--- config.mk ---
export PLATFORM = asap7
export DESIGN_NAME = dmem_refill_rv32
export DESIGN_NICKNAME = d
export VERILOG_FILES = /design/src/rtl/dmem_refill_rv32.sv
export SDC_FILE = /design/constraint.sdc
export NUM_CORES = 1
export LEC_CHECK = 0
export BUFFER_PORTS_ARGS = -buffer_cell BUFx2_ASAP7_75t_R
export CAP_MARGIN = 10
export CORE_MARGIN = 2.5
export CORE_UTILIZATION = 58
export CORNER = WC
export DETAILED_ROUTE_END_ITERATION = 8
export PLACE_DENSITY_LB_ADDON = 0.1
export SLEW_MARGIN = 20
export SYNTH_ARGS = -nofsm -noshare
export SYNTH_HDL_FRONTEND = slang
export SYNTH_SLANG_ARGS = --single-unit
--- constraint.sdc ---
# times in ps, capacitances in fF
create_clock -name iCLK -period 660 [get_ports iCLK]
set_clock_uncertainty 20 [all_clocks]
set_input_delay 66 -clock iCLK [delete_from_list [all_inputs] [get_ports iCLK]]
set_output_delay 66 -clock iCLK [all_outputs]
set_load 1 [all_outputs]
--- src/rtl/dmem_refill_rv32.sv ---
// Data-cache line refill engine for an RV32 core.
// On a miss it optionally writes the dirty victim line back word by word,
// then reads the missing line word by word, both in ascending word order,
// and pulses oFILLDONE for one cycle when the refilled line is complete.
module dmem_refill_rv32 #(
    parameter int LINE_WORDS = 4,
    parameter int OFS        = $clog2(LINE_WORDS) + 2
) (
    input  logic                    iCLK,
    input  logic                    iRST,
    // cache side
    input  logic                    iFILLREQ,
    input  logic [31:0]             iFILLADDR,
    input  logic                    iWBREQ,
    input  logic [31:0]             iWBADDR,
    input  logic [32*LINE_WORDS-1:0] iWBDATA,
    output logic [32*LINE_WORDS-1:0] oFILLDATA,
    output logic                    oFILLDONE,
    output logic                    oBUSY,
    // memory-bus side
    output logic                    oBUSREQ,
    output logic                    oBUSWE,
    output logic [31:0]             oBUSADDR,
    output logic [31:0]             oBUSWDATA,
    input  logic [31:0]             iBUSRDATA,
    input  logic                    iBUSACK
);

    localparam int              CW        = $clog2(LINE_WORDS);
    localparam logic [CW-1:0]   LAST_WORD = CW'(LINE_WORDS - 1);
    // Clears the byte-offset field so a line base is always line aligned.
    localparam logic [31:0]     LINE_MASK = ~((32'd1 << OFS) - 32'd1);

    typedef enum logic [1:0] {
        IDLE,
        WB,
        FILL,
        DONE
    } state_t;

    state_t                    state_q;
    logic [CW-1:0]             cnt_q;
    logic [31:0]               fill_base_q;
    logic [31:0]               wb_base_q;
    logic [32*LINE_WORDS-1:0]  wb_line_q;
    logic [32*LINE_WORDS-1:0]  fill_data_q;
    logic                      bus_req_q;
    // Set at accept time from iWBREQ: the victim still owes a write-back.
    // It is cleared when the write-back finishes, so it doubles as the
    // bus write-enable.
    logic                      bus_we_q;
    logic [31:0]               bus_addr_q;
    logic [31:0]               bus_wdata_q;
    logic                      busy_q;
    logic                      fill_done_q;

    logic [CW-1:0]             cnt_d;
    logic [31:0]               wb_addr_d;
    logic [31:0]               fill_addr_d;
    logic [31:0]               wb_word_d;
    logic                      ack_hit;
    logic                      last_word;

    // Values the bus registers take after an acked word moves the counter on.
    // NOTE: every signal written in always_comb gets a value on every path,
    // otherwise synthesis infers a latch to hold the old value.
    always_comb begin
        cnt_d       = cnt_q + CW'(1);
        wb_addr_d   = wb_base_q + (32'(cnt_d) << 2);
        fill_addr_d = fill_base_q + (32'(cnt_d) << 2);
        wb_word_d   = wb_line_q[32*cnt_d +: 32];
        ack_hit     = bus_req_q & iBUSACK;
        last_word   = (cnt_q == LAST_WORD);
    end

    // Refill FSM with registered bus, status and line outputs.
    // NOTE: sequential state uses non-blocking assignments so every register
    // samples the pre-edge values, independent of statement order.
    always_ff @(posedge iCLK) begin
        if (iRST) begin
            // NOTE: the line registers are reset too, because oFILLDATA is
            // a visible output that must read zero after reset; wb_line_q is
            // cleared only to keep the whole datapath deterministic.
            state_q     <= IDLE;
            cnt_q       <= '0;
            fill_base_q <= '0;
            wb_base_q   <= '0;
            wb_line_q   <= '0;
            fill_data_q <= '0;
            bus_req_q   <= 1'b0;
            bus_we_q    <= 1'b0;
            bus_addr_q  <= '0;
            bus_wdata_q <= '0;
            busy_q      <= 1'b0;
            fill_done_q <= 1'b0;
        end else begin
            case (state_q)
                IDLE: begin
                    fill_done_q <= 1'b0;
                    if (iFILLREQ) begin
                        fill_base_q <= iFILLADDR & LINE_MASK;
                        wb_base_q   <= iWBADDR & LINE_MASK;
                        wb_line_q   <= iWBDATA;
                        cnt_q       <= '0;
                        busy_q      <= 1'b1;
                        bus_req_q   <= 1'b1;
                        bus_we_q    <= iWBREQ;
                        if (iWBREQ) begin
                            state_q     <= WB;
                            bus_addr_q  <= iWBADDR & LINE_MASK;
                            bus_wdata_q <= iWBDATA[31:0];
                        end else begin
                            state_q     <= FILL;
                            bus_addr_q  <= iFILLADDR & LINE_MASK;
                            bus_wdata_q <= '0;
                        end
                    end
                end

                WB: begin
                    // Request stays frozen until the memory acks the word.
                    if (ack_hit) begin
                        if (last_word) begin
                            state_q     <= FILL;
                            cnt_q       <= '0;
                            bus_we_q    <= 1'b0;
                            bus_addr_q  <= fill_base_q;
                            bus_wdata_q <= '0;
                        end else begin
                            cnt_q       <= cnt_d;
                            bus_addr_q  <= wb_addr_d;
                            bus_wdata_q <= wb_word_d;
                        end
                    end
                end

                FILL: begin
                    if (ack_hit) begin
                        fill_data_q[32*cnt_q +: 32] <= iBUSRDATA;
                        if (last_word) begin
                            state_q     <= DONE;
                            cnt_q       <= '0;
                            bus_req_q   <= 1'b0;
                            bus_addr_q  <= '0;
                            fill_done_q <= 1'b1;
                        end else begin
                            cnt_q      <= cnt_d;
                            bus_addr_q <= fill_addr_d;
                        end
                    end
                end

                DONE: begin
                    // Single-cycle completion pulse; the line stays in
                    // fill_data_q until the next FILL overwrites it.
                    state_q     <= IDLE;
                    fill_done_q <= 1'b0;
                    busy_q      <= 1'b0;
                end

                default: begin
                    state_q   <= IDLE;
                    bus_req_q <= 1'b0;
                    busy_q    <= 1'b0;
                end
            endcase
        end
    end

    assign oFILLDATA = fill_data_q;
    assign oFILLDONE = fill_done_q;
    assign oBUSY     = busy_q;
    assign oBUSREQ   = bus_req_q;
    assign oBUSWE    = bus_we_q;
    assign oBUSADDR  = bus_addr_q;
    assign oBUSWDATA = bus_wdata_q;

endmodule

==> results.ini, run 1 <==
[timing]
report.final.slew_viol_count=0
finalHoldViolations=0
setup-tns-final_ps=0
fin_crit_ps=611
fmax_ghz=1.64
slew_headroom=0.165
min_period_over_period=0.926
setup_viol=0
worst_slew_pin_slew_ps=267
rsz0062_at_grt=no

[synthesis]
synth-seq-cells=350
synthCells=2068
ys_warn_count=1
avgSynthCellArea_sq_um=0.125
syn_area_sq_um=258
synth_cell_types=34
synth-seq-area-share=0.395

[detailed_routing]
avgRoutedWirePerCell_um=2.53
route.m4.wl_mm=1.05
routed_wl_mm=7.34
ant_nets=0
drt_iter0_drc=611
drc=0
vias=21100
dr.pass1.iters=4
post_drt_via_cell_ratio=7.27
wl_m2_mm=2.42
wl_m3_mm=3.45

[global_route]
grt_pass1_vias=18500
grt_pass1_wl_mm=10.4
gr-total-overflow=0
grt_max_degree=95
grt_usage=0.119

[floorplan]
die_y_um=26.1
row_count=77
initial_core_util=0.590
die_area_sq_um=681
boundaryPins=425
die-width_um=26.1
coreArea_sq_um=438

[worst_setup_path]
crit_path_start_kind=register
regToRegStartpoint=state_q[0]$_SDFFE_PP0P_
arrival_ps=718
path_class=reg -> reg
crit_path_cell_trace=INVx2 > OR5x1 > BUFx3 > BUFx12f > BUFx6f > NAND2x1 > OA211x2 > BUFx2
slowest_stage=DFFHQNx1
critPathCaptureType=register
crit_path_max_fanout=23
required_ps=767
reg2reg_to=oFILLDATA[10]$_SDFFE_PP0P_
r2r_slack_ps=49
reg2reg_depth=8
critPathMaxStageDelay_ps=152

[clocking]
cts_hold_buf=463
clockBufferDepth=3
cts_max_level=2
cts_setup_buffers=0
tritoncts=built
numCtsBuffers=45
insertion_delay_ps=151
cts_resized=0
clock_sinks=350
ctsRootBufferMaster=BUFx4
path_clk_slew_ps=23

[placed_design]
routabilityCongestion=0.563
portBuffers=414
dp_hpwl_mm=4.54

[cells_and_area]
fill_cells=2115
drive_above_1_share=0.615
syn2layout_area_growth_pct=23.2
nets=2943
antenna_cells=0

[worst_hold_path]
hold_path_class=in -> reg
hold_end=oBUSWDATA[16]$_SDFFE_PP0P_
hold_start=iWBDATA[16]
holdPathStages=6

[power_and_ir_drop]
power.leakage_nw=4180
ir_worst_vdd_uv=2100
powerDensity_nw_per_um2=3880
design_power_total_w=0.00123

[run_status]
outcome=complete, no violations

[flow_run]
drv_cap=0

## layer usage
metal / global-route usage / share of wire / vias up
M1: - / - / 7959
M2: 0.245 / 0.33 / 11100
M3: 0.240 / 0.47 / 1693
M4: 0.0590 / 0.14 / 350
M5: 0.0384 / 0.057 / 0
M6: 0 / 0 / 0
M7: 0 / 0 / -
## report_power, final
group	switching [W]	internal [W]	total [W]
Sequential	0.0000199	0.000543	0.000564
Clock	0.000180	0.000230	0.000410
Combinational	0.000112	0.000145	0.000260
## metrics by stage
stage,std cells,setup slack [ps],cell area (sq um),utilization,hold WS (ps)
global placement,2223,111,263,0.600,66.3
finish,2902,49.1,318,0.727,16.6
floorplan,2069,204,258,-,62.8
global route,2902,38.4,318,0.727,5.44
CTS,2767,76.8,307,0.702,-41.2
detailed placement,2223,107,263,0.600,65.2
## worst max-delay path: cells and delay by family, from the launching register on
family / cells / cell delay (ps)
simple gates: 2 / 107
flops: 1 / 152
buf+inv: 5 / 249
compound gates: 1 / 41
## cell usage after synthesis
master	count	area, sq um
AND2x2	66	5.77
AND3x1	4	0.350
AND4x1	4	0.408
AO211x2	32	7.46
AO21x1	95	8.31
AO222x2	5	0.875
AO22x1	1	0.131
AO31x2	1	0.233
AO32x1	24	2.80
AOI211x1	2	0.350
AOI21x1	4	0.467
AOI221x1	32	6.53
BUFx2	405	29.5
BUFx3	39	3.41
BUFx4f	4	0.467
BUFx6f	4	0.583
DFFHQNx1	350	102
INVx1	280	12.2
INVx2	1	0.0583
NAND2x1	209	18.3
NAND3x1	1	0.160
NOR2x1	3	0.262
OA211x2	313	36.5
OA21x2	59	6.02
OA31x2	24	5.25
OAI21x1	5	0.583
OAI22x1	1	0.146
OR2x2	48	4.20
OR3x1	44	3.85
OR4x1	1	0.102
OR5x1	3	0.350
TIELOx1	1	0.0437
XNOR2x2	1	0.160
XOR2x2	2	0.321
## worst max-delay path by stage
stage / startpoint / end / cells past startpoint
finish: state_q[0]$_SDFFE_PP0P_ / oFILLDATA[10]$_SDFFE_PP0P_ / 8
global route: state_q[0]$_SDFFE_PP0P_ / oFILLDATA[10]$_SDFFE_PP0P_ / 8
CTS: state_q[0]$_SDFFE_PP0P_ / oFILLDATA[10]$_SDFFE_PP0P_ / 6
detailed placement: state_q[0]$_SDFFE_PP0P_ / oFILLDATA[20]$_SDFFE_PP0P_ / 5
global placement: state_q[0]$_SDFFE_PP0P_ / oFILLDATA[17]$_SDFFE_PP0P_ / 5
floorplan: state_q[0]$_SDFFE_PP0P_ / oFILLDATA[24]$_SDFFE_PP0P_ / 8
## cell families after synthesis
| group | after synthesis | share of synthesized area |
|---|---|---|
| AO/OA/AOI/OAI | 598 | 0.293 |
| XOR/XNOR | 3 | 0.00186 |
| buffers and inverters | 733 | 0.179 |
| flip-flops | 350 | 0.395 |
| other | 1 | 0.000169 |
| AND/OR/NAND/NOR | 383 | 0.131 |
## cells in the final DEF, fill, tap and decap left out, types with 3 or more instances in the layout
| cell | count |
|---|---|
| BUFx2 | 1050 |
| DFFHQNx1 | 347 |
| OA211x2 | 313 |
| INVx1 | 277 |
| NAND2x1 | 209 |
| AO21x1 | 95 |
| AND2x2 | 66 |
| OA21x2 | 59 |
| OR2x2 | 48 |
| OR3x1 | 44 |
| BUFx8 | 42 |
| AO211x2 | 32 |
| AOI221x1 | 32 |
| OA31x2 | 24 |
| AO32x1 | 23 |
| BUFx4f | 10 |
| BUFx5 | 7 |
| BUFx3 | 6 |
| OAI21x1 | 5 |
| AO222x2 | 5 |
| BUFx4 | 5 |
| BUFx6f | 5 |
| AND4x1 | 4 |
| AOI21x1 | 4 |
| AND3x1 | 4 |
| OR5x1 | 3 |
| NOR2x1 | 3 |
| DFFHQNx2 | 3 |
## state kept, by name (all words and copies together), names as in the netlist
name         cells
fill_base_q     28
oBUSWE           1
oBUSADDR        30
oFILLDONE        1
state_q          2
oBUSREQ          1
wb_line_q       96
cnt_q            2
wb_base_q       28
oBUSWDATA       32
oBUSY            1
oFILLDATA      128
## area by class of cell
class                      instances  area, sq um  share of cell area
timing repair buffer            1050         78.2               0.246
multi-input combinational        984          110               0.345
inverter                         281         12.4              0.0390
tap                              154         4.49              0.0141
clock inverter                     2        0.175            0.000550
sequential                       350          102               0.321
clock buffer                      79         10.8              0.0338
tie                                2       0.0875            0.000275
No activity file was read; power rests on OpenSTA's default activity.
==> inputs of run 2 (changes only) <==
CORE_UTILIZATION = 56   (was 58)
clock period = 585 ps   (was 660 ps; I/O delays follow)
==> run 2 against run 1 <==
Via count down 7.7%. Register-to-register slack better by 2 ps. Combinational power up 2%. Highest routed layer unchanged.
==> results.ini, run 2 (synthesized netlist as in run 1, its figures left out) <==
[run_status]
outcome=complete, no violations

[worst_setup_path]
reg2reg_depth=7
path_class=reg -> reg
required_ps=681
slowest_stage=DFFHQNx1
critPathCaptureType=register
arrival_ps=630
regToRegStartpoint=state_q[0]$_SDFFE_PP0P_
critPathMaxStageDelay_ps=122
crit_path_start_kind=register
reg2reg_to=wb_line_q[50]$_SDFFE_PP0P_
r2r_slack_ps=51
crit_path_cell_trace=NAND3x1 > BUFx6f > BUFx6f > BUFx24 > BUFx16f > NAND2x1 > OA211x2
crit_top_cell=BUFx6f
crit_path_max_fanout=46

[clocking]
clock_sinks=350
cts_max_level=1
path_clk_slew_ps=24
insertion_delay_ps=132
clockBufferDepth=3
tritoncts=built
cts_setup_buffers=0
cts_resized=0
ctsRootBufferMaster=BUFx8
numCtsBuffers=21

[timing]
fin_crit_ps=534
fmax_ghz=1.87
setup-tns-final_ps=0
report.final.slew_viol_count=0
worst_slew_pin_slew_ps=256
fin_hold_ws_ps=4.57
rsz0062_at_grt=no
finalHoldViolations=0
min_period_over_period=0.912
slew_headroom=0.201
setup_viol=0

[detailed_routing]
vias=19500
post_drt_via_cell_ratio=7.38
drt_iter0_drc=449
avgRoutedWirePerCell_um=2.60
drc=0
ant_nets=0
routed_wl_mm=6.86
dr.pass1.iters=4

[floorplan]
die_y_um=26.5
row_count=78
initial_core_util=0.572
coreArea_sq_um=451
boundaryPins=425
die-width_um=26.5
die_area_sq_um=701

[worst_hold_path]
hold_path_class=in -> reg
hold_end=oBUSWDATA[8]$_SDFFE_PP0P_
hold_start=iWBDATA[8]
holdPathStages=5

[cells_and_area]
fill_cells=2294
mostFrequentLayoutCells=BUFx2, DFFHQNx1, OA211x2, INVx1, NAND2x1
drive_above_1_share=0.574
antenna_cells=0
largest_reg_flops=128
multiInputGateArea_sq_um=110
layout.cells.most_common=BUFx2
seqCellArea_sq_um=102
syn2layout_area_growth_pct=16.1
nets=2701

[placed_design]
routabilityCongestion=0.548
dp_hpwl_mm=4.65
portBuffers=414

[flow_run]
drv_cap=0

[global_route]
grt_max_degree=110
grt_usage=0.111
gr-total-overflow=0
grt_pass1_vias=17600
grt_pass1_wl_mm=10.1

[power_and_ir_drop]
power.leakage_nw=3880
ir_worst_vdd_uv=3270
powerDensity_nw_per_um2=4370

-- run 2: final cells by class --
type,count,share of cell area
Multi-Input combinational cell,984,0.367
Sequential cell,350,0.341
Timing Repair Buffer,832,0.209
Inverter,281,0.0413
Clock buffer,34,0.0261
Tap cell,156,0.0152
Clock inverter,2,0.000730
Tie cell,2,0.000292
-- run 2: how the worst max path moves through the flow --
| stage | start | to | slack [ps] | cells past startpoint |
|---|---|---|---|---|
| after floorplan | state_q[0]$_SDFFE_PP0P_ | oFILLDATA[24]$_SDFFE_PP0P_ | 129 | 8 |
| after global placement | state_q[1]$_SDFFE_PP0P_ | oBUSWDATA[24]$_SDFFE_PP0P_ | 79 | 5 |
| after detailed placement | state_q[1]$_SDFFE_PP0P_ | oBUSWDATA[27]$_SDFFE_PP0P_ | 77 | 5 |
| after CTS | state_q[1]$_SDFFE_PP0P_ | oBUSWDATA[16]$_SDFFE_PP0P_ | 63 | 5 |
| after global routing | state_q[0]$_SDFFE_PP0P_ | wb_line_q[50]$_SDFFE_PP0P_ | 33 | 7 |
| final | state_q[0]$_SDFFE_PP0P_ | wb_line_q[50]$_SDFFE_PP0P_ | 51 | 7 |
-- run 2: repair_timing --
| item | in CTS | in global routing |
|---|---|---|
| endpoints found under the hold margin | 316 | 10 |
| setup endpoints to repair | 0 | 0 |
| hold buffers | 360 | 8 |
-- run 2: layer usage --
layer	wire [um]	up-vias	track usage
M1	-	7454	-
M5	400	0	0.0360
M7	0	-	0
M3	3070	1450	0.210
M6	0	0	0
M2	2400	10300	0.247
M4	996	283	0.0523
-- run 2: critical path: cells and delay by family, from the launching register on --
kind,cells,cell delay (ps)
AOI/OAI and AO/OA,1,55
buffers and inverters,4,220
DFF,1,122
and+or+nand+nor,2,74
-- run 2: through the flow --
step	cell area, sq um	utilization	setup WS (ps)	std cells	power [W]
after CTS	298	0.660	62.8	2629	0.00131
after floorplan	258	-	129	2069	0.000848
final	300	0.664	51.2	2641	0.00131
after detailed placement	264	0.584	77.4	2233	0.000880
after global placement	264	0.584	79.3	2233	0.000879
after global routing	300	0.664	33.2	2641	0.00134
-- run 2: power breakdown --
part | total [W] | internal, W | switching (W) | leakage (nW)
registers | 0.000635 | 0.000613 | 0.0000213 | 942
clock network | 0.000408 | 0.000214 | 0.000193 | 167
logic | 0.000266 | 0.000144 | 0.000119 | 2770
